### config.mk
export PLATFORM = asap7
export DESIGN_NAME = board_state_ctrl
export DESIGN_NICKNAME = d
export VERILOG_FILES = /design/src/rtl/board_state_ctrl.sv
export SDC_FILE = /design/constraint.sdc
export NUM_CORES = 1
export LEC_CHECK = 0
export ABC_AREA = 1
export BUFFER_PORTS_ARGS = -buffer_cell BUFx4_ASAP7_75t_R
export CAP_MARGIN = 30
export CORE_AREA = 1.5 1.5 29.4 29.6
export CORNER = WC
export DETAILED_ROUTE_END_ITERATION = 16
export DIE_AREA = 0 0 30.9 31.1
export PLACE_DENSITY = 0.7
export SLEW_MARGIN = 25
export SYNTH_ARGS = -nofsm -noshare
export SYNTH_HDL_FRONTEND = slang
export SYNTH_SLANG_ARGS = --single-unit
### constraint.sdc
# times in ps, capacitances in fF
create_clock -name clk -period 1530 [get_ports clk]
set_input_delay 306 -clock clk [delete_from_list [all_inputs] [get_ports clk]]
set_output_delay 306 -clock clk [all_outputs]
set_load 3 [all_outputs]
### src/rtl/board_state_ctrl.sv
// Board state controller: the single writer of the 10x10 battleship board, serialising
// clear, ship-placement and shot requests onto the cell status array seen by the renderer.
module board_state_ctrl #(
    parameter int GRID_N  = 10,
    parameter int MAX_LEN = 5
) (
    input  logic                         clk,
    input  logic                         reset,
    input  logic                         clear_req,
    input  logic                         place_req,
    input  logic [3:0]                   place_row,
    input  logic [3:0]                   place_col,
    input  logic [2:0]                   place_len,
    input  logic                         place_vert,
    output logic                         place_ack,
    output logic                         place_ok,
    input  logic                         fire_req,
    input  logic [3:0]                   fire_row,
    input  logic [3:0]                   fire_col,
    output logic                         fire_ack,
    output logic [1:0]                   fire_result,
    output logic [2*GRID_N*GRID_N-1:0]   cell_status_flat,
    output logic [6:0]                   ship_cells_left,
    output logic                         game_over,
    output logic                         busy
);
    localparam int         CELLS       = GRID_N * GRID_N;
    localparam logic [1:0] ST_EMPTY    = 2'b00;
    localparam logic [1:0] ST_SHIP     = 2'b01;
    localparam logic [1:0] ST_MISS     = 2'b10;
    localparam logic [1:0] ST_HIT      = 2'b11;
    localparam logic [1:0] RES_INVALID = 2'b00;
    localparam logic [1:0] RES_MISS    = 2'b01;
    localparam logic [1:0] RES_HIT     = 2'b10;
    localparam logic [1:0] RES_REPEAT  = 2'b11;
    localparam logic [7:0] ROW_STRIDE  = 8'(GRID_N);
    localparam logic [4:0] EDGE_LIMIT  = 5'(GRID_N);
    localparam logic [3:0] COORD_LIMIT = 4'(GRID_N);
    localparam logic [2:0] LEN_LIMIT   = 3'(MAX_LEN);
    localparam logic [6:0] LAST_CELL   = 7'(CELLS - 1);

    typedef enum logic [2:0] {
        S_IDLE, S_CLR, S_PCHK, S_PSCAN, S_PWRITE, S_PDONE, S_FIRE, S_FDONE
    } state_t;

    state_t                 state_r, state_s;
    logic [2*CELLS-1:0]     cells_r;
    logic                   clear_pend_r, prio_fire_r, ok_r;
    logic [2:0]             k_r, p_len_r;
    logic [6:0]             clr_idx_r, left_r;
    logic [3:0]             p_row_r, p_col_r, f_row_r, f_col_r;
    logic                   p_vert_r, over_r;
    logic [1:0]             res_r, fire_result_r;
    logic                   place_ack_r, place_ok_r, fire_ack_r, busy_r;

    logic                   place_go_s, fire_go_s, place_bad_s, last_k_s, fire_in_s;
    logic [7:0]             scan_idx_s, fire_idx_s;
    logic [1:0]             scan_cell_s, fire_cell_s, fire_res_s;

    // 8-bit linear cell index so row*GRID_N+col cannot overflow for any 4-bit coordinate
    function automatic logic [7:0] cell_index(input logic [3:0] row, input logic [3:0] col);
        return {4'd0, row} * ROW_STRIDE + {4'd0, col};
    endfunction

    // Request qualification, placement checks and fire classification
    always_comb begin
        place_go_s  = place_req && !place_ack_r;
        fire_go_s   = fire_req && !fire_ack_r;
        place_bad_s = (p_len_r == 3'd0) || (p_len_r > LEN_LIMIT) ||
                      (p_row_r >= COORD_LIMIT) || (p_col_r >= COORD_LIMIT) || over_r ||
                      (p_vert_r ? ({1'b0, p_row_r} + {2'b00, p_len_r} > EDGE_LIMIT)
                                : ({1'b0, p_col_r} + {2'b00, p_len_r} > EDGE_LIMIT));
        last_k_s    = (k_r == p_len_r - 3'd1);
        scan_idx_s  = cell_index(p_row_r, p_col_r) +
                      (p_vert_r ? ROW_STRIDE : 8'd1) * {5'd0, k_r};
        scan_cell_s = cells_r[{scan_idx_s, 1'b0} +: 2];
        fire_idx_s  = cell_index(f_row_r, f_col_r);
        fire_in_s   = (f_row_r < COORD_LIMIT) && (f_col_r < COORD_LIMIT);
        if (fire_in_s) begin
            fire_cell_s = cells_r[{fire_idx_s, 1'b0} +: 2];
        end else begin
            fire_cell_s = ST_EMPTY;
        end
        if (!fire_in_s || over_r) begin
            fire_res_s = RES_INVALID;
        end else begin
            case (fire_cell_s)
                ST_EMPTY: fire_res_s = RES_MISS;
                ST_SHIP:  fire_res_s = RES_HIT;
                default:  fire_res_s = RES_REPEAT;
            endcase
        end
    end

    // Next-state logic: pending clear first, then round-robin between fire and place
    always_comb begin
        state_s = state_r;
        case (state_r)
            S_IDLE: begin
                if (clear_pend_r) begin
                    state_s = S_CLR;
                end else if (fire_go_s && (!place_go_s || prio_fire_r)) begin
                    state_s = S_FIRE;
                end else if (place_go_s) begin
                    state_s = S_PCHK;
                end else begin
                    state_s = S_IDLE;
                end
            end
            S_CLR: begin
                if (clr_idx_r == LAST_CELL) begin
                    state_s = S_IDLE;
                end else begin
                    state_s = S_CLR;
                end
            end
            S_PCHK: begin
                if (place_bad_s) begin
                    state_s = S_PDONE;
                end else begin
                    state_s = S_PSCAN;
                end
            end
            S_PSCAN: begin
                if (scan_cell_s != ST_EMPTY) begin
                    state_s = S_PDONE;
                end else if (last_k_s) begin
                    state_s = S_PWRITE;
                end else begin
                    state_s = S_PSCAN;
                end
            end
            S_PWRITE: begin
                if (last_k_s) begin
                    state_s = S_PDONE;
                end else begin
                    state_s = S_PWRITE;
                end
            end
            S_PDONE: state_s = S_IDLE;
            S_FIRE:  state_s = S_FDONE;
            S_FDONE: state_s = S_IDLE;
            default: state_s = S_IDLE;
        endcase
    end

    // State register
    always_ff @(posedge clk) begin
        if (reset) begin
            state_r <= S_IDLE;
        end else begin
            state_r <= state_s;
        end
    end

    // Board array, counters, latched request fields and registered outputs
    always_ff @(posedge clk) begin
        if (reset) begin
            cells_r       <= '0;
            clear_pend_r  <= 1'b0;
            prio_fire_r   <= 1'b1;
            ok_r          <= 1'b0;
            k_r           <= 3'd0;
            clr_idx_r     <= 7'd0;
            p_row_r       <= 4'd0;
            p_col_r       <= 4'd0;
            p_len_r       <= 3'd0;
            p_vert_r      <= 1'b0;
            f_row_r       <= 4'd0;
            f_col_r       <= 4'd0;
            left_r        <= 7'd0;
            over_r        <= 1'b0;
            res_r         <= 2'b00;
            fire_result_r <= 2'b00;
            place_ack_r   <= 1'b0;
            place_ok_r    <= 1'b0;
            fire_ack_r    <= 1'b0;
            busy_r        <= 1'b0;
        end else begin
            place_ack_r <= 1'b0;
            fire_ack_r  <= 1'b0;
            busy_r      <= (state_s != S_IDLE);
            if (clear_req) begin
                clear_pend_r <= 1'b1;
            end else if (state_r == S_CLR && clr_idx_r == LAST_CELL) begin
                clear_pend_r <= 1'b0;
            end
            case (state_r)
                S_IDLE: begin
                    if (state_s == S_PCHK) begin
                        p_row_r     <= place_row;
                        p_col_r     <= place_col;
                        p_len_r     <= place_len;
                        p_vert_r    <= place_vert;
                        prio_fire_r <= 1'b1;
                        ok_r        <= 1'b0;
                        k_r         <= 3'd0;
                    end else if (state_s == S_FIRE) begin
                        f_row_r     <= fire_row;
                        f_col_r     <= fire_col;
                        prio_fire_r <= 1'b0;
                    end else if (state_s == S_CLR) begin
                        clr_idx_r   <= 7'd0;
                    end
                end
                S_CLR: begin
                    cells_r[{clr_idx_r, 1'b0} +: 2] <= ST_EMPTY;
                    clr_idx_r <= clr_idx_r + 7'd1;
                    if (clr_idx_r == LAST_CELL) begin
                        left_r <= 7'd0;
                        over_r <= 1'b0;
                    end
                end
                S_PCHK:  k_r <= 3'd0;
                S_PSCAN: begin
                    if (state_s == S_PWRITE) begin
                        k_r <= 3'd0;
                    end else begin
                        k_r <= k_r + 3'd1;
                    end
                end
                S_PWRITE: begin
                    cells_r[{scan_idx_s, 1'b0} +: 2] <= ST_SHIP;
                    left_r <= left_r + 7'd1;
                    k_r    <= k_r + 3'd1;
                    if (last_k_s) begin
                        ok_r <= 1'b1;
                    end
                end
                S_PDONE: begin
                    place_ack_r <= 1'b1;
                    place_ok_r  <= ok_r;
                end
                S_FIRE: begin
                    res_r <= fire_res_s;
                    if (fire_res_s == RES_MISS) begin
                        cells_r[{fire_idx_s, 1'b0} +: 2] <= ST_MISS;
                    end else if (fire_res_s == RES_HIT) begin
                        cells_r[{fire_idx_s, 1'b0} +: 2] <= ST_HIT;
                        left_r <= left_r - 7'd1;
                        if (left_r == 7'd1) begin
                            over_r <= 1'b1;
                        end
                    end
                end
                S_FDONE: begin
                    fire_ack_r    <= 1'b1;
                    fire_result_r <= res_r;
                end
                default: k_r <= k_r;
            endcase
        end
    end

    assign place_ack        = place_ack_r;
    assign place_ok         = place_ok_r;
    assign fire_ack         = fire_ack_r;
    assign fire_result      = fire_result_r;
    assign cell_status_flat = cells_r;
    assign ship_cells_left  = left_r;
    assign game_over        = over_r;
    assign busy             = busy_r;

endmodule

==> results of run 1 <==
[logic make-up (layout without fill, tap and decap cells)]
kind of cell,after synthesis,count (layout)
flip-flops,252,252
AND/OR/NAND/NOR,964,964
XOR/XNOR,34,34
adder cells (fa/ha/maj),8,8
AO/OA/AOI/OAI,1580,1580
buffers and inverters,737,853
[synthesized netlist by cell type]
cell type    n
INVx2        8
NAND2x2      8
AOI211x1     3
AO221x1      4
OR4x1        7
AND5x1      14
OR5x1        2
XOR2x2      26
BUFx4        3
AO22x1      12
NOR2x1     383
AND2x4       2
BUFx12f      1
NAND3x2      2
OR3x1       43
BUFx2      177
DFFHQNx1   252
OAI22x1     47
OA211x2      9
OAI21x1    443
MAJx2        2
AND3x1     108
AO32x1       8
INVx5        1
NAND3x1      5
AND4x1      11
BUFx6f       7
OR2x2        4
XOR2x1       1
INVx3        2
BUFx5        4
BUFx4f       8
NAND2x1    302
AO21x1     279
BUFx3       34
INVx1      492
AND2x2      60
XNOR2x2      7
NOR3x1       4
NOR2x2       9
AOI21x1    357
OA21x2     302
AOI22x1    116
FAx1         6
[worst min-delay path by stage]
stage / start / to / slack (ps) / cells after the start
detailed placement: cell_status_flat[193] / cell_status_flat[193] / 84 / 1
global route: cell_status_flat[193] / cell_status_flat[193] / 88 / 1
global placement: cell_status_flat[193] / cell_status_flat[193] / 83 / 1
finish: cell_status_flat[193] / cell_status_flat[193] / 86 / 1
floorplan: cell_status_flat[193] / cell_status_flat[193] / 80 / 1
CTS: cell_status_flat[193] / cell_status_flat[193] / 85 / 1
[routing by layer]
| metal | global-route usage [%] | vias up | share of wire [%] |
|---|---|---|---|
| M5 | 4.59 | 54 | 5.0 |
| M7 | 0 | - | 0.022 |
| M3 | 33.2 | 3569 | 48 |
| M4 | 6.39 | 551 | 16 |
| M1 | - | 12200 | - |
| M6 | 0.0636 | 6 | 0.48 |
| M2 | 34.7 | 19000 | 31 |
[worst max-delay path, delay by kind of cell (launching register included)]
kind	cells	cell delay (ps)
and+or+nand+nor	7	418
adders and majority gates	2	347
AOI/OAI and AO/OA	7	226
DFF	1	143
buffers and inverters	1	112
xor gates and xnor gates	2	105
[through the flow]
stage | hold slack (ps) | std cells | worst slack, ps
2_1_floorplan | 80.1 | 3575 | 416
3_3_place_gp | 82.6 | 3885 | 183
3_5_place_dp | 84.4 | 3896 | 166
4_1_cts | 84.8 | 3928 | 166
5_1_grt | 88.4 | 3949 | 91.8
6_report | 85.6 | 3949 | 138
[layout make-up]
cell class,instances,area [um^2]
multi-input cells,2586,271
clock buffers,31,7.68
clock inverters,1,0.0729
fillers,4351,357
well taps,258,7.52
flip-flops and latches,252,73.5
repair buffers,318,36.0
inverters,503,22.4
[power breakdown]
part / switching [mW] / leakage [nW] / internal (mW) / total (mW)
sequential: 0.0344 / 648 / 0.213 / 0.248
combinational: 0.850 / 5150 / 0.323 / 1.18
clock: 0.0622 / 164 / 0.0815 / 0.144
[flip-flops by register name, summed over array words and instances, names as in the netlist]
signal,count
game_over,1
fire_result,2
fire_ack,1
clr_idx_r,7
p_vert_r,1
place_ack,1
k_r,3
p_row_r,4
state_r,3
busy,1
p_len_r,3
ok_r,1
prio_fire_r,1
f_row_r,4
p_col_r,4
clear_pend_r,1
ship_cells_left,7
cell_status_flat,200
res_r,2
place_ok,1
f_col_r,4
==> flow_summary.json, run 1 <==
{
  "post_drt_via_cell_ratio": 8.98,
  "die_w_um": 30.9,
  "drtAntennaViolNets": 0,
  "cts_resized": 0,
  "setup_tns_ps": 0,
  "syn_to_final_growth_pct": 8.45,
  "most-common-layout-cells": "484 x INVx1, 443 x OAI21x1, 383 x NOR2x1",
  "drt_iter0_drc": 639,
  "dp_hpwl_um": 10200,
  "syn-num-nets": 3606,
  "arrival_ps": 1500,
  "synth_xor_area_share_pct": 1.42,
  "clk_latency_ps": 134,
  "clock_sinks": 252,
  "wl_m2_um": 4120,
  "final_cell_area_um2": 418,
  "ys_seq_elements": 252,
  "layout_commonest_cell": "INVx1",
  "die-area_um2": 961,
  "post-route-min-period_ps": 1392,
  "worst_slew_pin_slew_ps": 256,
  "maxCapViolations": 0,
  "p_total_mw": 1.57,
  "synth.avg_cell_area_um2": 0.108,
  "io_buffers": 238,
  "grt_max_degree": 75,
  "clock.fmax_mhz": 718,
  "critPathKind": "register to register",
  "h-tree-depth": 1,
  "slew_viol_final": 0,
  "crit_chain": "NOR2x2 > XOR2x1 > XOR2x2 > FAx1 > FAx1 > AND2x2 > INVx1 > AOI21x1 > NOR2x1 > AND2x2 > NAND2x1 > OAI21x1 > OAI21x1 > NOR2x1 > OAI21x1 > AOI21x1 > AND2x2 > OAI21x1 > AOI21x1",
  "vias": 35500,
  "synthCells": 3575,
  "finClkSkew_ps": 15.2,
  "p_leak_nw": 5960,
  "totalWireLength_um": 13500,
  "reg2reg_setup_slack_ps": 138,
  "nNetsFinal": 3710,
  "power_density_mw_per_mm2": 3750,
  "initial_core_util_pct": 49.8,
  "gp_congestion": 0.692,
  "r2r.worst_path.cells": 19,
  "min_period_over_period_pct": 91.0,
  "synth-simple-area-share_pct": 22.6,
  "drive_gt1_share_pct": 21.7,
  "hold_viol": 0,
  "core_um2": 775,
  "finalSetupViolCount": 0,
  "endpoint_kind": "register",
  "crit_fanout": 25,
  "hold_buffers": 0,
  "post_drt_wl_per_cell_um": 3.42,
  "grt_pass1_vias": 29500,
  "cts_root_buffer": "BUFx8",
  "dr.pass1.iters": 4,
  "synth_top_area_cell": "DFFHQNx1",
  "hold_path_class": "register to register",
  "yosysWarnings": 1,
  "synth_comb_area_leader": "compound AO/OA/AOI/OAI gates",
  "gr-total-overflow": 0,
  "synth_compound_area_share_pct": 45.9,
  "routed-wl-m4_um": 2180,
  "max-vdd-ir-drop_v": 0.00249,
  "r2r-end": "p_row_r[2]",
  "crit_start": "p_vert_r",
  "synth-adder-area-share_pct": 0.386,
  "rsz0062_at_grt": "no",
  "netlist_top_cells_area": "DFFHQNx1 19%, OAI21x1 13%, AOI21x1 11%",
  "postPlaceCellArea_um2": 405,
  "start_kind": "register",
  "grt_use_total_pct": 16.2,
  "diodes": 0,
  "route.m3.wl_um": 6450,
  "slowest_delay_ps": 199,
  "clk_pin_slew_worst_paths_ps": 25,
  "numCtsBuffers": 18,
  "crit_required_ps": 1638,
  "clockBufferDepth": 3,
  "pin_count": 239,
  "max-slew-margin-rel_pct": 19.9,
  "yosysUniqueCellTypes": 44,
  "seq_area_frac_synth_pct": 19.0,
  "cts_tree": "done",
  "crit_path_frequent_cell": "OAI21x1",
  "num_rows": 103,
  "outcome": "finished, final reports clean",
  "synth_top_cell_area_share_pct": 19.0,
  "die_h_um": 31.1,
  "cp_slowest_cell": "FAx1",
  "drc_errors": 0,
  "r2r_start": "p_vert_r",
  "cts_setup_buffers": 0,
  "synth_area_um2": 386,
  "fin_util_pct": 54.0,
  "grt_pass1_wl_um": 19100,
  "cp-endpoint": "p_row_r[2]"
}
Power figures use the tool's default switching activity.
==> inputs of run 2 (changes only) <==
PLACE_DENSITY = 0.79   (was 0.7)
==> flow_summary.json, run 2 (synthesis results as in run 1) <==
{
  "outcome": "finished, final reports clean",
  "drc_errors": 0,
  "clk_latency_ps": 139,
  "finClkSkew_ps": 19.4,
  "endpoint_kind": "register",
  "setup_tns_ps": 0,
  "grt_use_total_pct": 15.8,
  "postPlaceCellArea_um2": 406,
  "clock.fmax_mhz": 714,
  "post_drt_via_cell_ratio": 8.89,
  "num_rows": 103,
  "post-route-min-period_ps": 1400,
  "cp_slowest_cell": "FAx1",
  "max-vdd-ir-drop_v": 0.00265,
  "critPathKind": "register to register",
  "h-tree-depth": 1,
  "max-slew-margin-rel_pct": 19.0,
  "crit_path_frequent_cell": "OAI21x1",
  "worst_slew_pin_slew_ps": 259,
  "hold_buffers": 0,
  "most-common-layout-cells": "484 x INVx1, 443 x OAI21x1, 383 x NOR2x1",
  "vias": 35100,
  "final_cell_area_um2": 420,
  "die-area_um2": 961,
  "p_clk_share_pct": 9.0,
  "grt_pass1_vias": 29900,
  "clockBufferDepth": 3,
  "fin_cells": 3953,
  "largest_reg_flops": 200,
  "gr-total-overflow": 0,
  "slew_viol_final": 0,
  "nNetsFinal": 3716,
  "numCtsBuffers": 18,
  "num-fill-cells": 4082,
  "syn_to_final_growth_pct": 8.77,
  "grt_max_degree": 62,
  "seq_area_um2": 73.5,
  "grt_pass1_wl_um": 18700,
  "p_seq_share_pct": 16.0,
  "crit_required_ps": 1638,
  "drt_iter0_drc": 793,
  "start_kind": "register",
  "placed_cells": 3898,
  "pin_count": 239,
  "gp_congestion": 0.704,
  "crit_fanout": 25,
  "dr.pass1.iters": 4,
  "hold_viol": 0,
  "clock_sinks": 252,
  "comb_power_share_pct": 75.0,
  "totalWireLength_um": 13200,
  "path_delay_family": "simple AND/OR/NAND/NOR gates",
  "die_w_um": 30.9,
  "drtAntennaViolNets": 0,
  "p_leak_nw": 5990,
  "path_buf_inv": 1,
  "core_um2": 775,
  "layout_commonest_cell": "INVx1",
  "initial_core_util_pct": 49.8,
  "cts_root_buffer": "BUFx8",
  "pre_cts_ws_ps": 160,
  "intPower_mw": 0.616,
  "power.switching_mw": 0.940,
  "post_drt_wl_per_cell_um": 3.35,
  "drive_gt1_share_pct": 21.8,
  "min_period_over_period_pct": 91.5,
  "io_buffers": 238,
  "maxCapViolations": 0,
  "die_h_um": 31.1,
  "switching_share_pct": 60.2,
  "multi_input_area_um2": 271,
  "power_density_mw_per_mm2": 3720,
  "slowest_delay_ps": 194,
  "cts_resized": 0,
  "cts_tree": "done",
  "diodes": 0,
  "crit_chain": "NOR2x2 > XOR2x1 > XOR2x2 > FAx1 > FAx1 > AND2x2 > INVx1 > AOI21x1 > NOR2x1 > AND2x2 > NAND2x1 > OAI21x1 > OAI21x1 > NOR2x1 > OAI21x1 > AOI21x1 > AND2x2 > OAI21x1 > AOI21x1",
  "rsz0062_at_grt": "no",
  "finalSetupViolCount": 0,
  "dp_hpwl_um": 10100,
  "clk_pin_slew_worst_paths_ps": 24,
  "cts_setup_buffers": 0,
  "layout_setup_ws_ps": 130,
  "arrival_ps": 1508,
  "hold_path_class": "register to register"
}
run 2: metal layers:
metal | vias up | routed length (um) | share of wire, % | track usage (%)
M1 | 12200 | - | - | -
M2 | 18500 | 3710 | 28 | 32.3
M3 | 3768 | 6170 | 47 | 31.3
M4 | 578 | 2410 | 18 | 7.41
M5 | 55 | 828 | 6.3 | 5.78
M6 | 10 | 102 | 0.77 | 0.789
M7 | - | 24 | 0.18 | 0.243
run 2: worst paths after layout:
check                              start    endpoint  slack, ps  cells past startpoint
worst min register to register      ok_r        ok_r         93                      1
worst min-delay path                ok_r        ok_r         93                      1
worst max-delay path            p_vert_r  p_row_r[1]        130                     19
worst max register to register  p_vert_r  p_row_r[1]        130                     19
run 2: cell type report:
cell class | count | share of cell area (%)
sequential | 252 | 17.5
clock buffer | 25 | 1.61
tap | 258 | 1.79
timing repair buffer | 324 | 8.83
inverter | 503 | 5.35
multi-input combinational | 2586 | 64.6
clock inverter | 5 | 0.285
run 2: metrics by stage:
| stage | hold slack (ps) | power, mW | utilization [%] |
|---|---|---|---|
| floorplan | 80.1 | 1.16 | - |
| global placement | 84.0 | 1.32 | 52.1 |
| detailed placement | 86.6 | 1.35 | 52.3 |
| CTS | 87.0 | 1.49 | 53.4 |
| global route | 93.6 | 1.58 | 54.1 |
| finish | 92.9 | 1.56 | 54.1 |
run 2: worst reg2reg max path: cells and delay by family (launching register included):
| family | cells | stage delay (ps) |
|---|---|---|
| simple gates | 7 | 416 |
| compound gates | 7 | 243 |
| flops | 1 | 143 |
| fa+ha+maj | 2 | 345 |
| buf+inv | 1 | 123 |
| xor+xnor | 2 | 107 |
run 2: power by group through the flow:
stage | Combinational, mW | Clock (mW) | Sequential (mW)
6_report | 1.17 | 0.140 | 0.250
5_1_grt | 1.19 | 0.144 | 0.251
4_1_cts | 1.10 | 0.138 | 0.249
3_5_place_dp | 1.10 | 0 | 0.255
3_3_place_gp | 1.07 | 0 | 0.255
2_1_floorplan | 0.917 | 0 | 0.245
==> inputs of run 3 (changes only) <==
PLACE_DENSITY = 0.81   (was 0.79)
==> flow_summary.json, run 3 (synthesis results as in run 1) <==
{
  "grt_max_degree": 62,
  "p_total_mw": 1.53,
  "diodes": 0,
  "outcome": "finished, final reports clean",
  "post-route-min-period_ps": 1377,
  "crit_required_ps": 1635,
  "finClkSkew_ps": 16.5,
  "initial_core_util_pct": 49.8,
  "vias": 35100,
  "maxCapViolations": 0,
  "die-area_um2": 961,
  "grt_use_total_pct": 15.5,
  "post_drt_via_cell_ratio": 8.89,
  "h-tree-depth": 1,
  "cts_setup_buffers": 0,
  "grt_pass1_wl_um": 18400,
  "r2r.worst_path.cells": 20,
  "wl_m2_um": 3640,
  "drtAntennaViolNets": 0,
  "die_h_um": 31.1,
  "grt_pass1_vias": 29700,
  "r2r_start": "p_vert_r",
  "endpoint_kind": "register",
  "dp_hpwl_um": 10000,
  "core_um2": 775,
  "numCtsBuffers": 18,
  "routed-wl-m4_um": 2390,
  "die_w_um": 30.9,
  "hold_depth": 1,
  "clock_sinks": 252,
  "clockBufferDepth": 3,
  "num-fill-cells": 4115,
  "slew_viol_final": 0,
  "fin_util_pct": 53.6,
  "hold_path_class": "register to register",
  "cts_root_buffer": "BUFx8",
  "r2r-end": "p_col_r[2]",
  "fin_cells": 3945,
  "crit_start": "p_vert_r",
  "min_period_over_period_pct": 90.0,
  "totalWireLength_um": 13000,
  "syn_to_final_growth_pct": 7.60,
  "postPlaceCellArea_um2": 406,
  "clock.fmax_mhz": 726,
  "max-vdd-ir-drop_v": 0.00257,
  "nNetsFinal": 3706,
  "io_buffers": 238,
  "p_leak_nw": 5860,
  "crit_fanout": 25,
  "num_rows": 103,
  "cts_tree": "done",
  "start_kind": "register",
  "final_cell_area_um2": 415,
  "arrival_ps": 1481,
  "gr-total-overflow": 0,
  "power_density_mw_per_mm2": 3690,
  "hold_viol": 0,
  "drc_errors": 0,
  "whs_endpoint": "cell_status_flat[193]",
  "post_drt_wl_per_cell_um": 3.30,
  "critPathKind": "register to register",
  "finalSetupViolCount": 0,
  "min_from": "cell_status_flat[193]",
  "route.m3.wl_um": 6010,
  "hold_buffers": 0,
  "drt_iter0_drc": 724,
  "drive_gt1_share_pct": 21.6,
  "worst_slew_pin_slew_ps": 257,
  "layout_commonest_cell": "INVx1",
  "setup_tns_ps": 0,
  "rsz0062_at_grt": "no",
  "dr.pass1.iters": 4,
  "reg2reg_setup_slack_ps": 153,
  "most-common-layout-cells": "484 x INVx1, 443 x OAI21x1, 383 x NOR2x1",
  "placed_cells": 3902,
  "pin_count": 239,
  "clk_latency_ps": 135,
  "largest_reg_flops": 200,
  "clk_pin_slew_worst_paths_ps": 24,
  "cts_resized": 0,
  "max-slew-margin-rel_pct": 19.6,
  "gp_congestion": 0.719
}
run 3: worst max-delay path by stage:
stage / to / slack (ps) / cells after the start
after floorplan: p_col_r[3] / 416 / 23
after global placement: p_row_r[3] / 215 / 20
after detailed placement: p_len_r[1] / 184 / 20
after CTS: p_len_r[1] / 185 / 20
after global routing: p_col_r[2] / 114 / 20
final: p_col_r[2] / 153 / 20
run 3: area by class of cell:
cell class                      count  area, um^2  area share (%)
Clock buffer                       25        6.27            1.51
Clock inverter                      7       0.554           0.133
Inverter                          503        22.4            5.41
Multi-Input combinational cell   2586         271            65.3
Sequential cell                   252        73.5            17.7
Tap cell                          258        7.52            1.81
Timing Repair Buffer              314        33.7            8.11
run 3: per-layer routing:
metal | vias up | global-route usage, % | share of wire (%)
M4 | 649 | 7.00 | 18
M1 | 12200 | - | -
M7 | - | 0.446 | 0.35
M6 | 18 | 0.394 | 0.58
M3 | 3750 | 30.8 | 46
M2 | 18400 | 31.9 | 28
M5 | 65 | 5.74 | 6.5
run 3: power by group:
group / switching (mW) / leakage, nW / internal (mW)
sequential: 0.0341 / 648 / 0.213
combinational: 0.836 / 5080 / 0.310
clock: 0.0633 / 141 / 0.0679
run 3: critical path, cell delays in order, from the launching register on:
cell and delay [ps]:
DFFHQNx1 83, BUFx2 62, NOR2x2 47, XOR2x1 50, XOR2x2 52, FAx1 149, FAx1 197, AND2x2 121
INVx1 111, AOI21x1 44, NOR2x1 23, AND2x2 33, NAND2x1 15, OAI21x1 19, OAI21x1 28, NOR2x1 35
OAI21x1 33, AOI21x1 48, AND2x2 118, OAI21x1 40, AOI21x1 26
run 3: per-stage QoR:
| stage | hold WS (ps) | worst slack [ps] |
|---|---|---|
| floorplan | 80.1 | 416 |
| global placement | 84.0 | 215 |
| detailed placement | 86.1 | 184 |
| CTS | 86.3 | 185 |
| global route | 89.4 | 114 |
| finish | 87.5 | 153 |
